**src/rtl/br_pkg.sv**
```systemverilog
// Shared types and constants for the branch resolution controller.
package br_pkg;

    localparam int XLEN_DEF = 32;

    localparam logic [2:0] F3_BEQ  = 3'b000;
    localparam logic [2:0] F3_BNE  = 3'b001;
    localparam logic [2:0] F3_BLT  = 3'b100;
    localparam logic [2:0] F3_BGE  = 3'b101;
    localparam logic [2:0] F3_BLTU = 3'b110;
    localparam logic [2:0] F3_BGEU = 3'b111;

    typedef enum logic [1:0] {
        IDLE    = 2'd0,
        CMP     = 2'd1,
        RESOLVE = 2'd2,
        HOLD    = 2'd3
    } state_t;

endpackage

```
**src/rtl/brcomp.sv**
```systemverilog
// Operand comparator: equality plus signed or unsigned less-than.
module brcomp #(
    parameter int XLEN = 32
) (
    input  logic [XLEN-1:0] a,
    input  logic [XLEN-1:0] b,
    input  logic            br_unsigned,
    output logic            br_less,
    output logic            br_equal
);

    logic signed [XLEN-1:0] a_s;
    logic signed [XLEN-1:0] b_s;

    assign a_s      = a;
    assign b_s      = b;
    assign br_equal = (a == b);
    assign br_less  = br_unsigned ? (a < b) : (a_s < b_s);

endmodule

```
**src/rtl/branch_ctrl.sv**
```systemverilog
// Multi-cycle branch/jump resolution: capture, compare, resolve, then hold the
// result for fetch; keeps saturating completion statistics.
module branch_ctrl
    import br_pkg::*;
#(
    parameter int              XLEN     = XLEN_DEF,
    parameter int              CNT_W    = 16,
    parameter logic [XLEN-1:0] RESET_PC = '0
) (
    input  logic             clk,
    input  logic             rst,
    input  logic             flush,
    input  logic             req_valid,
    output logic             req_ready,
    input  logic [XLEN-1:0]  req_pc,
    input  logic [XLEN-1:0]  req_imm,
    input  logic [XLEN-1:0]  req_rs1,
    input  logic [XLEN-1:0]  req_rs2,
    input  logic [2:0]       req_funct3,
    input  logic             req_jal,
    input  logic             req_jalr,
    input  logic             req_pred,
    output logic             res_valid,
    input  logic             res_ready,
    output logic             res_taken,
    output logic [XLEN-1:0]  res_target,
    output logic [XLEN-1:0]  res_link,
    output logic             res_mispred,
    output logic             res_illegal,
    output logic             res_misalign,
    output logic [CNT_W-1:0] cnt_branch,
    output logic [CNT_W-1:0] cnt_taken
);

    function automatic logic [CNT_W-1:0] sat_inc(input logic [CNT_W-1:0] v);
        return (&v) ? v : v + 1'b1;
    endfunction

    state_t            state_q, state_d;
    logic              req_ready_q, req_ready_d;
    logic              res_valid_q, res_valid_d;
    logic              taken_q, taken_d, mispred_q, mispred_d;
    logic              illegal_q, illegal_d, misalign_q, misalign_d;
    logic [XLEN-1:0]   target_q, target_d, link_q, link_d;
    logic [CNT_W-1:0]  cnt_branch_q, cnt_branch_d, cnt_taken_q, cnt_taken_d;

    logic [XLEN-1:0]   pc_q, pc_d, imm_q, imm_d, rs1_q, rs1_d, rs2_q, rs2_d;
    logic [2:0]        f3_q, f3_d;
    logic              jal_q, jal_d, jalr_q, jalr_d, pred_q, pred_d;
    logic              less_q, less_d, equal_q, equal_d;

    logic              br_less, br_equal;
    logic              calc_taken, calc_illegal;
    logic [XLEN-1:0]   calc_target, calc_link, jump_target, jalr_sum;
    logic              unused_bits;

    assign unused_bits = ^RESET_PC;

    brcomp #(.XLEN(XLEN)) u_brcomp (
        .a           (rs1_q),
        .b           (rs2_q),
        .br_unsigned (f3_q[1]),
        .br_less     (br_less),
        .br_equal    (br_equal)
    );

    // JALR wins over JAL; conditional decode only applies when neither is set.
    always_comb begin
        calc_taken   = 1'b0;
        calc_illegal = 1'b0;
        jalr_sum     = rs1_q + imm_q;
        jump_target  = pc_q + imm_q;
        if (jalr_q) begin
            calc_taken  = 1'b1;
            jump_target = {jalr_sum[XLEN-1:1], 1'b0};
        end else if (jal_q) begin
            calc_taken = 1'b1;
        end else begin
            case (f3_q)
                F3_BEQ:            calc_taken = equal_q;
                F3_BNE:            calc_taken = ~equal_q;
                F3_BLT, F3_BLTU:   calc_taken = less_q;
                F3_BGE, F3_BGEU:   calc_taken = ~less_q;
                default:           calc_illegal = 1'b1;
            endcase
        end
        calc_link   = pc_q + XLEN'(4);
        calc_target = calc_taken ? jump_target : calc_link;
    end

    always_comb begin
        state_d      = state_q;
        req_ready_d  = req_ready_q;
        res_valid_d  = res_valid_q;
        taken_d      = taken_q;
        target_d     = target_q;
        link_d       = link_q;
        mispred_d    = mispred_q;
        illegal_d    = illegal_q;
        misalign_d   = misalign_q;
        cnt_branch_d = cnt_branch_q;
        cnt_taken_d  = cnt_taken_q;
        pc_d         = pc_q;
        imm_d        = imm_q;
        rs1_d        = rs1_q;
        rs2_d        = rs2_q;
        f3_d         = f3_q;
        jal_d        = jal_q;
        jalr_d       = jalr_q;
        pred_d       = pred_q;
        less_d       = less_q;
        equal_d      = equal_q;

        case (state_q)
            IDLE: begin
                if (req_valid) begin
                    pc_d        = req_pc;
                    imm_d       = req_imm;
                    rs1_d       = req_rs1;
                    rs2_d       = req_rs2;
                    f3_d        = req_funct3;
                    jal_d       = req_jal;
                    jalr_d      = req_jalr;
                    pred_d      = req_pred;
                    req_ready_d = 1'b0;
                    state_d     = CMP;
                end
            end
            CMP: begin
                less_d  = br_less;
                equal_d = br_equal;
                state_d = RESOLVE;
            end
            RESOLVE: begin
                taken_d     = calc_taken;
                target_d    = calc_target;
                link_d      = calc_link;
                mispred_d   = calc_taken ^ pred_q;
                illegal_d   = calc_illegal;
                misalign_d  = calc_taken & (|calc_target[1:0]);
                res_valid_d = 1'b1;
                state_d     = HOLD;
            end
            HOLD: begin
                if (res_ready) begin
                    cnt_branch_d = sat_inc(cnt_branch_q);
                    cnt_taken_d  = taken_q ? sat_inc(cnt_taken_q) : cnt_taken_q;
                    res_valid_d  = 1'b0;
                    req_ready_d  = 1'b1;
                    state_d      = IDLE;
                end
            end
            default: state_d = IDLE;
        endcase

        // Flush overrides any transition, including a completing handshake.
        if (flush) begin
            state_d      = IDLE;
            req_ready_d  = 1'b1;
            res_valid_d  = 1'b0;
            cnt_branch_d = cnt_branch_q;
            cnt_taken_d  = cnt_taken_q;
        end
    end

    always_ff @(posedge clk or posedge rst) begin
        if (rst) begin
            state_q      <= IDLE;
            req_ready_q  <= 1'b1;
            res_valid_q  <= 1'b0;
            taken_q      <= 1'b0;
            target_q     <= '0;
            link_q       <= '0;
            mispred_q    <= 1'b0;
            illegal_q    <= 1'b0;
            misalign_q   <= 1'b0;
            cnt_branch_q <= '0;
            cnt_taken_q  <= '0;
        end else begin
            state_q      <= state_d;
            req_ready_q  <= req_ready_d;
            res_valid_q  <= res_valid_d;
            taken_q      <= taken_d;
            target_q     <= target_d;
            link_q       <= link_d;
            mispred_q    <= mispred_d;
            illegal_q    <= illegal_d;
            misalign_q   <= misalign_d;
            cnt_branch_q <= cnt_branch_d;
            cnt_taken_q  <= cnt_taken_d;
        end
    end

    always_ff @(posedge clk) begin
        pc_q    <= pc_d;
        imm_q   <= imm_d;
        rs1_q   <= rs1_d;
        rs2_q   <= rs2_d;
        f3_q    <= f3_d;
        jal_q   <= jal_d;
        jalr_q  <= jalr_d;
        pred_q  <= pred_d;
        less_q  <= less_d;
        equal_q <= equal_d;
    end

    assign req_ready    = req_ready_q;
    assign res_valid    = res_valid_q;
    assign res_taken    = taken_q;
    assign res_target   = target_q;
    assign res_link     = link_q;
    assign res_mispred  = mispred_q;
    assign res_illegal  = illegal_q;
    assign res_misalign = misalign_q;
    assign cnt_branch   = cnt_branch_q;
    assign cnt_taken    = cnt_taken_q;

endmodule

```
**config.mk**
```make
export PLATFORM = asap7
export DESIGN_NAME = branch_ctrl
export DESIGN_NICKNAME = d
export VERILOG_FILES = /design/src/rtl/br_pkg.sv /design/src/rtl/brcomp.sv /design/src/rtl/branch_ctrl.sv
export SDC_FILE = /design/constraint.sdc
export NUM_CORES = 1
export LEC_CHECK = 0
export BUFFER_PORTS_ARGS = -buffer_cell BUFx2_ASAP7_75t_R
export CAP_MARGIN = 20
export CORE_MARGIN = 1
export CORE_UTILIZATION = 54
export CORNER = BC
export CTS_BUF_LIST = BUFx4_ASAP7_75t_R BUFx8_ASAP7_75t_R BUFx16f_ASAP7_75t_R
export DETAILED_ROUTE_END_ITERATION = 8
export PLACE_DENSITY_LB_ADDON = 0.08
export SYNTH_ARGS = -nofsm -noshare
export SYNTH_HDL_FRONTEND = slang
export SYNTH_SLANG_ARGS = --single-unit
```
**constraint.sdc**
```tcl
# times in ps, capacitances in fF
create_clock -name clk -period 320 [get_ports clk]
set_clock_uncertainty 5 [all_clocks]
set_input_delay 16 -clock clk [delete_from_list [all_inputs] [get_ports clk]]
set_output_delay 16 -clock clk [all_outputs]
set_load 5 [all_outputs]
```
# After elaboration in Yosys (flattened, before gate mapping)

Index checks and enable logic that the tools add are counted.

Bits in registers: 240
Bits of input ports: 139
Output and inout port bits: 102
Word-level logic and storage cells: 82

Add/subtract/negate cells: 5
Magnitude comparators: 2
Equality and inequality tests: 11
Multiplexer cells: 20
Bitwise gates (word level): 7
Reductions and logical operators: 16

Operators with widths:

| kind                    | number |
|---|---|
| $add A32 B32 Y32        | 2 |
| $lt A32 B32 Y1          | 2 |
| $mux W32                | 2 |
| $add A16 B1 Y16 const B | 2 |
| $add A32 B3 Y32 const B | 1 |
| $eq A32 B32 Y1          | 1 |
| $reduce_and A16 Y1      | 2 |
| $eq A3 B3 Y1 const B    | 4 |
| $mux W1                 | 11 |
| $pmux W2 S4             | 1 |
| $mux W2                 | 3 |
| $ne A3 B3 Y1 const B    | 2 |
| $reduce_and A2 Y1       | 3 |
| $reduce_bool A3 Y1      | 2 |
| $reduce_or A2 Y1        | 3 |
| $reduce_or A6 Y1        | 1 |
| $not A1 Y1              | 5 |
| $reduce_and A5 Y1       | 1 |
| $eq A2 B2 Y1 const B    | 2 |
| $pmux W1 S2             | 2 |
| $pmux W1 S4             | 1 |
| $reduce_and A4 Y1       | 1 |
| $eq A3 B1 Y1 const B    | 1 |
| $logic_not A3 Y1        | 1 |
| 5 further kinds         | 5 |

# Longest topological paths before layout

Gate-level depths: netlist (run 1).

Depth in word-level cells: 8
Gate-level depth with buffers: 13
Gate-level depth less buffers: 12

# Hierarchy

A second synthesis (run 1) with hierarchy kept.

Cell total of the unflattened synthesis: 1910
Area total of the unflattened synthesis: 242.961 um^2

Modules (own cells, without submodules):

| module      | times used | cells each | area each (um^2) | seq. area each (um^2) |
|---|---|---|---|---|
| branch_ctrl | 1          | 1786       | 230.539          | 79.082 |
| brcomp      | 1          | 124        | 12.422           | 0.000 |

# Worst setup path before layout (run 1)

Ideal clock, no wire load.

Path kind: register to register
Start: reg pc_q[5]
End: reg target_q[31], in the netlist res_target[31]
Setup time: 14.6 ps
Arrival: 336.5 ps
Required time: 300.4 ps
Path slack: -36.2 ps
Cell stages (with the launch flop): 13
Path buffers: 2
Clock period less this slack: 356.2 ps
Cell sequence: DFFHQNx1 BUFx6f OR5x1 OR4x1 BUFx3 OR5x2 OR3x1 OR3x1 OR2x2 OR3x1 XOR2x2 AO22x1 OR3x1

Longest elaborated chain between the ends: 3
Elaborated cells between the ends (all ways): 4
Classes of those cells: add/sub: 2; mux: 2

RTL lines:

| what                   | RTL line           | RTL |
|---|---|---|
| start, declared        | branch_ctrl.sv:47  | `logic [XLEN-1:0] pc_q, pc_d, imm_q, imm_d, rs1_q, rs1_d, rs2_q, rs2_d;` |
| start signal, assigned | branch_ctrl.sv:195 | `pc_q <= pc_d;` |
| $add A32 B32 Y32       | branch_ctrl.sv:72  | `jump_target = pc_q + imm_q;` |
| $mux W32               | branch_ctrl.sv:73  | `if (jalr_q) begin` |
| $mux W32 *             | branch_ctrl.sv:88  | `calc_target = calc_taken ? jump_target : calc_link;` |
| end signal, assigned   | branch_ctrl.sv:184 | `target_q <= target_d;` |
| end, declared          | branch_ctrl.sv:44  | `logic [XLEN-1:0] target_q, target_d, link_q, link_d;` |

Mark *: on every way between the ends. The rest lies on a longest branch, timed or not.
A chain may end at the register's enable or synchronous reset.

# Final worst setup path (run 1)

Start: reg imm_q[0]
End: reg target_q[30], in the netlist res_target[30]

Longest elaborated chain between the ends: 3
Elaborated cells between the ends (all ways): 4
Classes of those cells: add/sub: 2; mux: 2

RTL lines:

| what                                       | RTL line                             | RTL |
|---|---|---|
| start, declared                            | branch_ctrl.sv:47                    |  |
| start signal, assigned                     | branch_ctrl.sv:196                   | `imm_q <= imm_d;` |
| $add A32 B32 Y32, on equally long branches | branch_ctrl.sv:72, branch_ctrl.sv:71 |  |
| $mux W32 *                                 | branch_ctrl.sv:73                    |  |
| $mux W32 *                                 | branch_ctrl.sv:88                    |  |

Marked as above.

==> results of run 1 <==
[area by class of cell]
cell class | instances | area, sq um
Clock buffer | 45 | 7.22
Clock inverter | 6 | 0.335
Fill cell | 2056 | 109
Inverter | 169 | 7.41
Multi-Input combinational cell | 1282 | 143
Sequential cell | 240 | 79.1
Tap cell | 154 | 4.49
Tie cell | 104 | 4.55
Timing Repair Buffer | 1076 | 81.4
[state kept, by name (all words and copies together) (netlist names), 2 cells and up]
name	flops
imm_q	32
pc_q	32
res_link	32
res_target	32
rs1_q	32
rs2_q	32
cnt_branch	16
cnt_taken	16
f3_q	3
state_q	2
[worst paths after layout]
check / slack [ps] / startpoint / endpoint / depth (start not counted)
setup / recovery: -4 / imm_q[0] / res_target[30] / 12
hold / removal: 6 / req_pc[26] / pc_q[26] / 7
setup reg to reg: -4 / imm_q[0] / res_target[30] / 12
hold reg to reg: 35 / res_target[29] / res_target[29] / 1
max in group asynchronous: 218 / rst / req_ready / 8
min in group asynchronous: 10 / rst / res_target[23] / 8
[metal layers]
layer	share of wire, %	wire, microns
M6	0	0
M4	10	723
M5	3.3	230
M2	35	2450
M3	51	3510
M7	0	0
[where the power goes]
group	total [mW]	leakage, nW	internal, mW	switching, mW
registers	1.76	33.1	1.49	0.273
clock network	1.00	6.37	0.580	0.422
logic	3.65	164	1.95	1.70
total	6.41	203	4.01	2.40
[logic make-up (layout without fill, tap and decap cells)]
family	after synthesis	after routing	share of synthesized area (%)
simple gates	539	539	20.5
flops	240	240	33.1
compound gates	486	486	22.4
xor+xnor	199	199	13.3
buf+inv	307	1296	7.36
other cells	1	104	0.0183
fa+ha+maj	58	58	3.24
[metrics by stage]
stage | std cells | util (%) | setup slack (ps)
3_5_place_dp | 2314 | 61.3 | -0.240
5_1_grt | 3076 | 75.0 | -12.7
2_1_floorplan | 1933 | - | -24.6
3_3_place_gp | 2314 | 61.3 | 2.31
6_report | 3076 | 75.0 | -4.26
4_1_cts | 2847 | 71.1 | -2.69
[placed cells by master, fill, tap and decap left out, types with 66 or more instances in the layout]
cell type / n
AO21x1_ASAP7_75t_R: 225
BUFx2_ASAP7_75t_R: 935
NOR2x1_ASAP7_75t_R: 155
BUFx3_ASAP7_75t_R: 131
XNOR2x2_ASAP7_75t_R: 116
OA21x2_ASAP7_75t_R: 66
INVx1_ASAP7_75t_R: 170
XOR2x2_ASAP7_75t_R: 83
AND2x2_ASAP7_75t_R: 96
DFFHQNx1_ASAP7_75t_R: 134
DFFASRHQNx1_ASAP7_75t_R: 104
TIEHIx1_ASAP7_75t_R: 104
[worst register-to-register path, stage by stage, from the launching register on]
cell and delay (ps):
DFFHQNx1_ASAP7_75t_R 48, NOR2x1_ASAP7_75t_R 17, FAx1_ASAP7_75t_R 20, MAJx2_ASAP7_75t_R 25, MAJx2_ASAP7_75t_R 22, OA21x2_ASAP7_75t_R 20
OA33x2_ASAP7_75t_R 33, NAND3x1_ASAP7_75t_R 15, AO221x1_ASAP7_75t_R 25, AO221x1_ASAP7_75t_R 22, XNOR2x2_ASAP7_75t_R 25, OA21x2_ASAP7_75t_R 16
AO222x2_ASAP7_75t_R 27
[repair_timing]
item                                   4_1_cts  5_1_grt
hold buffers                               476      219
pin swaps                                    8        9
cloned                                       0        0
setup endpoints to repair                    6        9
endpoints found under the hold margin      179      110
gates resized for setup                      2        4
setup buffers                                6       10
==> flow_summary.yaml, run 1 <==
detailed_routing:
  avgViaCountPerCell: 7.04
  route.vias.total: 21662
  drt_first_pass_iters: 4
  wl_per_instance_microns: 2.25
  route.antenna.remaining_nets: 0
  wl_microns: 6920
  dr_iter_0_viols: 510
  detail_route.drc_violations: 0
sta:
  fmax_mhz: 3080
  setup_slack_ps: -4.26
  post-route-period-util_pct: 101
  hold_viol_final: 0
  grt_setup_unrepaired: "yes"
  finalSetupTns_ps: -8.80
  maxSlewViolCount: 0
  tightestPinTransition_ps: 131
  setup_viol_count_final: 5
  relSlewSlack_pct: 59.1
  fin_hold_ws_ps: 6.24
  finalCriticalPeriod_ps: 324
layout:
  num_antenna_cells: 0
  total_non_filler_cell_area_in_the_finished_layout_sq_um: 327
  area_growth_syn_to_layout_pct: 36.8
  final_layout_net_count: 3042
  proportion_of_layout_cells_with_a_drive_suffix_above_1_pct: 57.9
run_status:
  violations: "negative setup slack"
  run_status: "finished with violations"
global_route:
  grt_first_pass_wirelength_microns: 9570
  grt_start_max_net_pins: 61
  grt_util_m4_pct: 2.41
  grt_pass1_vias: 18700
  grt_use_m2_pct: 32.8
  globalRoute.busiestLayer: "M2"
  grtUsagem3_pct: 29.2
  globalRouteOverflowTotal: 0
  gr-usage-all-layers_pct: 13.8
cts:
  clkSlewWorstSetupHoldPaths_ps: 12
  tritoncts: "built"
  cts_made_buffers: 28
  htreeDepth: 1
  clk_latency_ps: 79
  cts_sinks: 240
  clockBufferDepth: 3
  ctsRootBufferMaster: "BUFx4_ASAP7_75t_R"
synthesis:
  mappedNetlistArea_sq_um: 239
  synth.yosys.warnings: 1
  post_synth_main_area_contributors: "DFFHQNx1_ASAP7_75t_R (17%), DFFASRHQNx1_ASAP7_75t_R (16%), AO21x1_ASAP7_75t_R (8.3%)"
  synth_cell_type_count: 44
  synth.cells.most_frequent: "AO21x1_ASAP7_75t_R (226), INVx1_ASAP7_75t_R (169), NOR2x1_ASAP7_75t_R (155)"
  synth.largest_area_cell: "DFFHQNx1_ASAP7_75t_R"
  number_of_storage_elements_in_the_synthesis_netlist: 240
  postSynth.asyncResetShare_pct: 43.3
  post-synth-top-count-cell: "AO21x1_ASAP7_75t_R"
  synth-main-ff-cell: "DFFHQNx1_ASAP7_75t_R"
  seq_area_frac_synth_pct: 33.1
  synthCells: 1830
  synth_top_area_share_pct: 16.6
  synth_area_per_cell_sq_um: 0.131
die:
  num_io_pins: 241
  die_y_microns: 23.0
  die-area_sq_um: 531
  core_region_area_sq_um: 437
  placement_rows: 77
  x_dimension_of_the_die_microns: 23.0
  start_util_pct: 54.8
min_path:
  min_path_type: "input pin to flop"
worst_setup_path:
  setup.worst_path.end_class: "flop"
  crit_type: "flop to flop"
  cp_slowest_stage_delay_ps: 48
  worstPathRequired_ps: 389
  critical_path.max_fanout: 4
  critPathArrivalTime_ps: 393
  path_delay_family: "compound AO/OA/AOI/OAI gates"
  crit_path_top_delay_cell: "DFFHQNx1_ASAP7_75t_R"
  path_buf_inv: 0
  worst_setup_path_start_kind: "flop"
  crit_chain: "NOR2x1 > FAx1 > MAJx2 > MAJx2 > OA21x2 > OA33x2 > NAND3x1 > AO221x1 > AO221x1 > XNOR2x2 > OA21x2 > AO222x2"
power:
  power-per-cell-area_nw_per_um2: 19600
  post-layout-total-power_mw: 6.41
  p_leak_nw: 203
  vdd_ir_drop_max_mv: 8.90
placed_design:
  gp_congestion: 0.600
  placement.cell_area_sq_um: 267
  placed_wire_length_estimate_microns: 4490
  placement.io_buffers: 240
run:
  max_capacitance_violation_total: 0
Note: power is estimated with default switching activity, not from simulation.
==> inputs of run 2 (changes only) <==
- ABC_AREA: not set -> 1
==> flow_summary.yaml, run 2 <==
power:
  power-per-cell-area_nw_per_um2: 24600
  power.switching_fraction_pct: 47.6
  power.share.combinational_pct: 63.4
  clockPowerShare_pct: 10.3
  net-switching-power_mw: 3.96
  reg_power_share_pct: 26.3
  p_leak_nw: 199
  vdd_ir_drop_max_mv: 10.2
  design_internal_power_mw: 4.35
detailed_routing:
  dr_iter_0_viols: 355
  wl_per_instance_microns: 2.15
  avgViaCountPerCell: 6.96
  route.antenna.remaining_nets: 0
  detail_route.drc_violations: 0
  route.vias.total: 22728
  drt_first_pass_iters: 6
  wl_microns: 7010
cts:
  clockBufferDepth: 3
  cts_made_buffers: 15
  cts_setup_buffers: 0
  cts_sinks: 240
  cts_resized: 0
  clkSlewWorstSetupHoldPaths_ps: 14
  clk_latency_ps: 66
  tritoncts: "built"
  ctsRootBufferMaster: "BUFx8_ASAP7_75t_R"
  htreeDepth: 1
synthesis:
  seq_area_frac_synth_pct: 28.9
  synth.yosys.warnings: 1
  synth-main-ff-cell: "DFFHQNx1_ASAP7_75t_R"
  number_of_storage_elements_in_the_synthesis_netlist: 240
  post_synth_main_area_contributors: "DFFHQNx1_ASAP7_75t_R (14%), DFFASRHQNx1_ASAP7_75t_R (14%), NAND2x1_ASAP7_75t_R (9.9%)"
  synth.cells.most_frequent: "INVx1_ASAP7_75t_R (314), NAND2x1_ASAP7_75t_R (310), NOR2x1_ASAP7_75t_R (265)"
  postSynth.asyncResetShare_pct: 43.3
  post-synth-top-count-cell: "INVx1_ASAP7_75t_R"
  synth_cell_type_count: 41
  synthCells: 2308
  synth_top_area_share_pct: 14.5
  mappedNetlistArea_sq_um: 274
  synth.largest_area_cell: "DFFHQNx1_ASAP7_75t_R"
  synth_area_per_cell_sq_um: 0.119
sta:
  hold_viol_final: 0
  tightestPinTransition_ps: 167
  grt_setup_unrepaired: "no"
  setup_viol_count_final: 0
  post-route-period-util_pct: 89.4
  fmax_mhz: 3500
  finalCriticalPeriod_ps: 286
  finalSetupTns_ps: 0
  maxSlewViolCount: 0
  relSlewSlack_pct: 47.8
global_route:
  globalRouteOverflowTotal: 0
  grt_first_pass_wirelength_microns: 10800
  grt_pass1_vias: 21107
  grt_start_max_net_pins: 72
  gr-usage-all-layers_pct: 13.8
worst_setup_path:
  startpoint: "cnt_taken[3]"
  ff2ff_setup_slack_ps: 34
  crit_type: "flop to flop"
  critical_path.max_fanout: 9
  reg2reg_to: "cnt_taken[9]"
  startpoint_of_the_worst_slack_reg_to_reg_timing_path: "cnt_taken[3]"
  worst_setup_path_start_kind: "flop"
  worstPathRequired_ps: 365
  ff2ff_path_depth: 13
  critPathArrivalTime_ps: 331
  setup.worst_path.end_class: "flop"
placed_design:
  placed_cells_incl_taps: 2735
  placed_wire_length_estimate_microns: 5330
  placement.io_buffers: 240
  gp_congestion: 0.669
layout:
  area_growth_syn_to_layout_pct: 23.4
  final_layout_net_count: 3232
  fillCellCount: 2777
  layout_common_cells: "BUFx2_ASAP7_75t_R (745), INVx1_ASAP7_75t_R (313), NAND2x1_ASAP7_75t_R (309), NOR2x1_ASAP7_75t_R (265), AO21x1_ASAP7_75t_R (202)"
  proportion_of_layout_cells_with_a_drive_suffix_above_1_pct: 37.3
  layout.cells.non_filler: 3265
  num_antenna_cells: 0
  final_common_cell: "BUFx2_ASAP7_75t_R"
die:
  core_region_area_sq_um: 503
  num_io_pins: 241
  placement_rows: 83
  start_util_pct: 54.4
  die_y_microns: 24.5
  x_dimension_of_the_die_microns: 24.5
  die-area_sq_um: 601
run_status:
  run_status: "completed"
min_path:
  timing.hold.worst.start: "req_pc[28]"
  min_path_type: "input pin to flop"
  hold_depth: 6
  hold_path_end: "pc_q[28]"
run:
  max_capacitance_violation_total: 0
## run 2: routing by layer
| metal | track usage, % | wire length, microns | share of wire, % | vias to the layer above |
|---|---|---|---|---|
| M3 | 29.9 | 3570 | 51 | 1243 |
| M7 | 0.212 | 12 | 0.17 | - |
| M5 | 2.31 | 170 | 2.4 | 8 |
| M4 | 2.00 | 610 | 8.7 | 170 |
| M2 | 32.4 | 2650 | 38 | 12483 |
| M1 | - | - | - | 8820 |
| M6 | 0 | 0 | 0 | 4 |
## run 2: what timing repair did
item | CTS | global route
setup endpoints to repair | 0 | 0
hold buffers | 505 | 0
endpoints found under the hold margin | 182 | 0
## run 2: worst max-delay path by stage
stage | end | slack [ps] | cells past startpoint
after global routing | res_target[28] | 25 | 13
final | cnt_taken[9] | 34 | 13
after global placement | cnt_taken[9] | 45 | 13
after CTS | cnt_taken[9] | 37 | 13
after floorplan | req_ready | 27 | 1
after detailed placement | cnt_taken[9] | 39 | 13
## run 2: final cells by class
class / instances / area, sq um / share of cell area [%]
clock buffers: 16 / 4.55 / 1.35
clock inverters: 9 / 1.05 / 0.311
inverters: 317 / 13.9 / 4.13
multi-input cells: 1620 / 171 / 50.6
flip-flops and latches: 240 / 79.1 / 23.4
well taps: 166 / 4.84 / 1.43
tie cells: 104 / 4.55 / 1.35
repair buffers: 793 / 58.9 / 17.4
## run 2: logic make-up after synthesis
kind of cell	Yosys count	share of synthesized area (%)
AND/OR/NAND/NOR	805	27.5
AO/OA/AOI/OAI	640	24.9
buffers and inverters	447	8.67
flip-flops	240	28.9
XOR/XNOR	152	8.90
adder cells (fa/ha/maj)	23	1.16
other	1	0.0160
## run 2: per-stage QoR
step | area, sq um | worst slack, ps | util [%] | hold slack [ps] | total power, mW
floorplan | 278 | 27.3 | - | 5.03 | 6.50
global placement | 295 | 44.8 | 58.7 | 23.7 | 7.16
detailed placement | 295 | 38.6 | 58.7 | 24.0 | 7.20
CTS | 338 | 36.7 | 67.1 | 0.108 | 8.28
global route | 338 | 24.8 | 67.1 | 0.0771 | 8.57
finish | 338 | 34.0 | 67.1 | 4.32 | 8.31
## run 2: power groups by stage
stage,sequential (mW),clock [mW],combinational [mW]
finish,2.19,0.854,5.26
global route,2.21,0.892,5.47
CTS,2.18,0.859,5.24
detailed placement,2.21,0,4.99
global placement,2.20,0,4.96
floorplan,1.96,0,4.54
## run 2: worst max-delay path, cell delays in order (launching register included)
cell and delay [ps]:
DFFASRHQNx1_ASAP7_75t_R 55, NOR2x1_ASAP7_75t_R 25, NAND3x2_ASAP7_75t_R 21, NOR2x2_ASAP7_75t_R 13, NAND2x2_ASAP7_75t_R 14, NOR2x2_ASAP7_75t_R 12
NAND2x2_ASAP7_75t_R 14, NOR2x2_ASAP7_75t_R 14, NAND3x2_ASAP7_75t_R 16, NOR2x2_ASAP7_75t_R 12, AOI21x1_ASAP7_75t_R 19, BUFx3_ASAP7_75t_R 30
NAND2x1_ASAP7_75t_R 12, OAI21x1_ASAP7_75t_R 7
==> inputs of run 3 (changes only) <==
- CORE_ASPECT_RATIO: not set -> 0.75
- HOLD_SLACK_MARGIN: not set -> 8.0
==> flow_summary.yaml, run 3 (synthesized netlist as in run 2, its figures left out) <==
run_status:
  run_status: "completed"
die:
  die_y_microns: 21.5
  x_dimension_of_the_die_microns: 28.0
  die-area_sq_um: 602
  num_io_pins: 241
  core_region_area_sq_um: 497
  placement_rows: 71
  start_util_pct: 55.1
power:
  post-layout-total-power_mw: 8.40
  vdd_ir_drop_max_mv: 7.51
  power-per-cell-area_nw_per_um2: 24400
  p_leak_nw: 202
cts:
  clkSlewWorstSetupHoldPaths_ps: 14
  clk_latency_ps: 66
  cts_setup_buffers: 0
  ctsRootBufferMaster: "BUFx8_ASAP7_75t_R"
  tritoncts: "built"
  cts_resized: 0
  clockBufferDepth: 3
  cts_sinks: 240
  htreeDepth: 1
  post_cts_hold_buffer_count: 554
  cts_made_buffers: 14
sta:
  maxSlewViolCount: 0
  fmax_mhz: 3330
  tightestPinTransition_ps: 159
  relSlewSlack_pct: 50.2
  setup_viol_count_final: 0
  post-route-period-util_pct: 93.7
  hold_viol_final: 0
  finalCriticalPeriod_ps: 300
  grt_setup_unrepaired: "no"
  finalSetupTns_ps: 0
run:
  max_capacitance_violation_total: 0
layout:
  final_layout_net_count: 3317
  proportion_of_layout_cells_with_a_drive_suffix_above_1_pct: 39.0
  area_growth_syn_to_layout_pct: 25.8
  num_antenna_cells: 0
  final_common_cell: "BUFx2_ASAP7_75t_R"
  layout_common_cells: "BUFx2_ASAP7_75t_R (835), INVx1_ASAP7_75t_R (313), NAND2x1_ASAP7_75t_R (309), NOR2x1_ASAP7_75t_R (265), AO21x1_ASAP7_75t_R (202)"
global_route:
  grt_first_pass_wirelength_microns: 10900
  grt_pass1_vias: 21104
  globalRouteOverflowTotal: 0
  grt_start_max_net_pins: 70
  gr-usage-all-layers_pct: 14.0
placed_design:
  gp_congestion: 0.601
  placement.io_buffers: 240
  placed_wire_length_estimate_microns: 5350
min_path:
  hold_depth: 6
  min_path_type: "input pin to flop"
detailed_routing:
  detail_route.drc_violations: 0
  dr_iter_0_viols: 376
  wl_per_instance_microns: 2.14
  drt_first_pass_iters: 4
  avgViaCountPerCell: 6.86
  wl_microns: 7190
  route.antenna.remaining_nets: 0
  route.vias.total: 23065
worst_setup_path:
  critical_path.max_fanout: 14
  worst_setup_path_start_kind: "flop"
  setup.worst_path.end_class: "flop"
  ff2ff_path_depth: 13
  worstPathRequired_ps: 361
  crit_type: "flop to flop"
  critPathArrivalTime_ps: 341
-- run 3: changes by cell type in the layout (fill, tap and decap cells not counted), sizes merged --
cell / change
BUF: +89
CKINVDC: -1
INV: -3
-- run 3: path summary, 6_finish.rpt --
| path | endpoint | slack [ps] | startpoint |
|---|---|---|---|
| min reg2reg | res_target[9] | 33 | res_target[9] |
| max in group asynchronous | state_q[0] | 216 | rst |
| max reg2reg | cnt_taken[3] | 20 | cnt_taken[1] |
| min | imm_q[2] | 9 | req_imm[2] |
| min in group asynchronous | req_ready | 21 | rst |
| max | cnt_taken[3] | 20 | cnt_taken[1] |
-- run 3: metrics by stage --
step                instance area, sq um  setup slack, ps  std cells  hold slack, ps  util, %
finish                               344             20.1       3362            8.86     69.3
global route                         344             9.10       3362            7.93     69.3
CTS                                  341             22.3       3321           -5.99     68.7
detailed placement                   296             29.3       2743            24.2     59.5
global placement                     296             33.2       2743            23.8     59.5
floorplan                            278             27.3       2411            5.03        -
-- run 3: layer usage --
metal	share of wire, %	up-vias	global-route usage (%)	wire, microns
M1	-	8991	-	-
M2	39	12442	34.8	2840
M3	47	1437	28.2	3400
M4	10	195	2.93	753
M5	2.8	0	2.29	202
M6	0	0	0	0
M7	0	-	0	0
-- run 3: final cells by class --
cell class | count | area (sq um)
Clock inverter | 5 | 0.365
Tap cell | 178 | 5.19
Tie cell | 104 | 4.55
Multi-Input combinational cell | 1620 | 171
Clock buffer | 19 | 5.15
Inverter | 317 | 13.9
Fill cell | 2674 | 152
Sequential cell | 240 | 79.1
Timing Repair Buffer | 879 | 65.2
-- run 3: critical path, cell delays in order (launching register included) --
cell                     delay, ps
DFFASRHQNx1_ASAP7_75t_R         58
NOR2x2_ASAP7_75t_R              23
NAND3x2_ASAP7_75t_R             17
NOR2x2_ASAP7_75t_R              13
NAND2x2_ASAP7_75t_R             14
NOR2x2_ASAP7_75t_R              12
NAND2x2_ASAP7_75t_R             14
NOR2x2_ASAP7_75t_R              14
NAND3x2_ASAP7_75t_R             16
NOR2x2_ASAP7_75t_R              11
AOI21x1_ASAP7_75t_R             19
BUFx3_ASAP7_75t_R               36
NAND2x2_ASAP7_75t_R             10
OAI21x1_ASAP7_75t_R              7
-- run 3: power breakdown --
| part | internal (mW) | leakage, nW | switching [mW] |
|---|---|---|---|
| Sequential | 1.68 | 32.5 | 0.509 |
| Combinational | 2.30 | 164 | 3.03 |
| Clock | 0.455 | 5.32 | 0.415 |
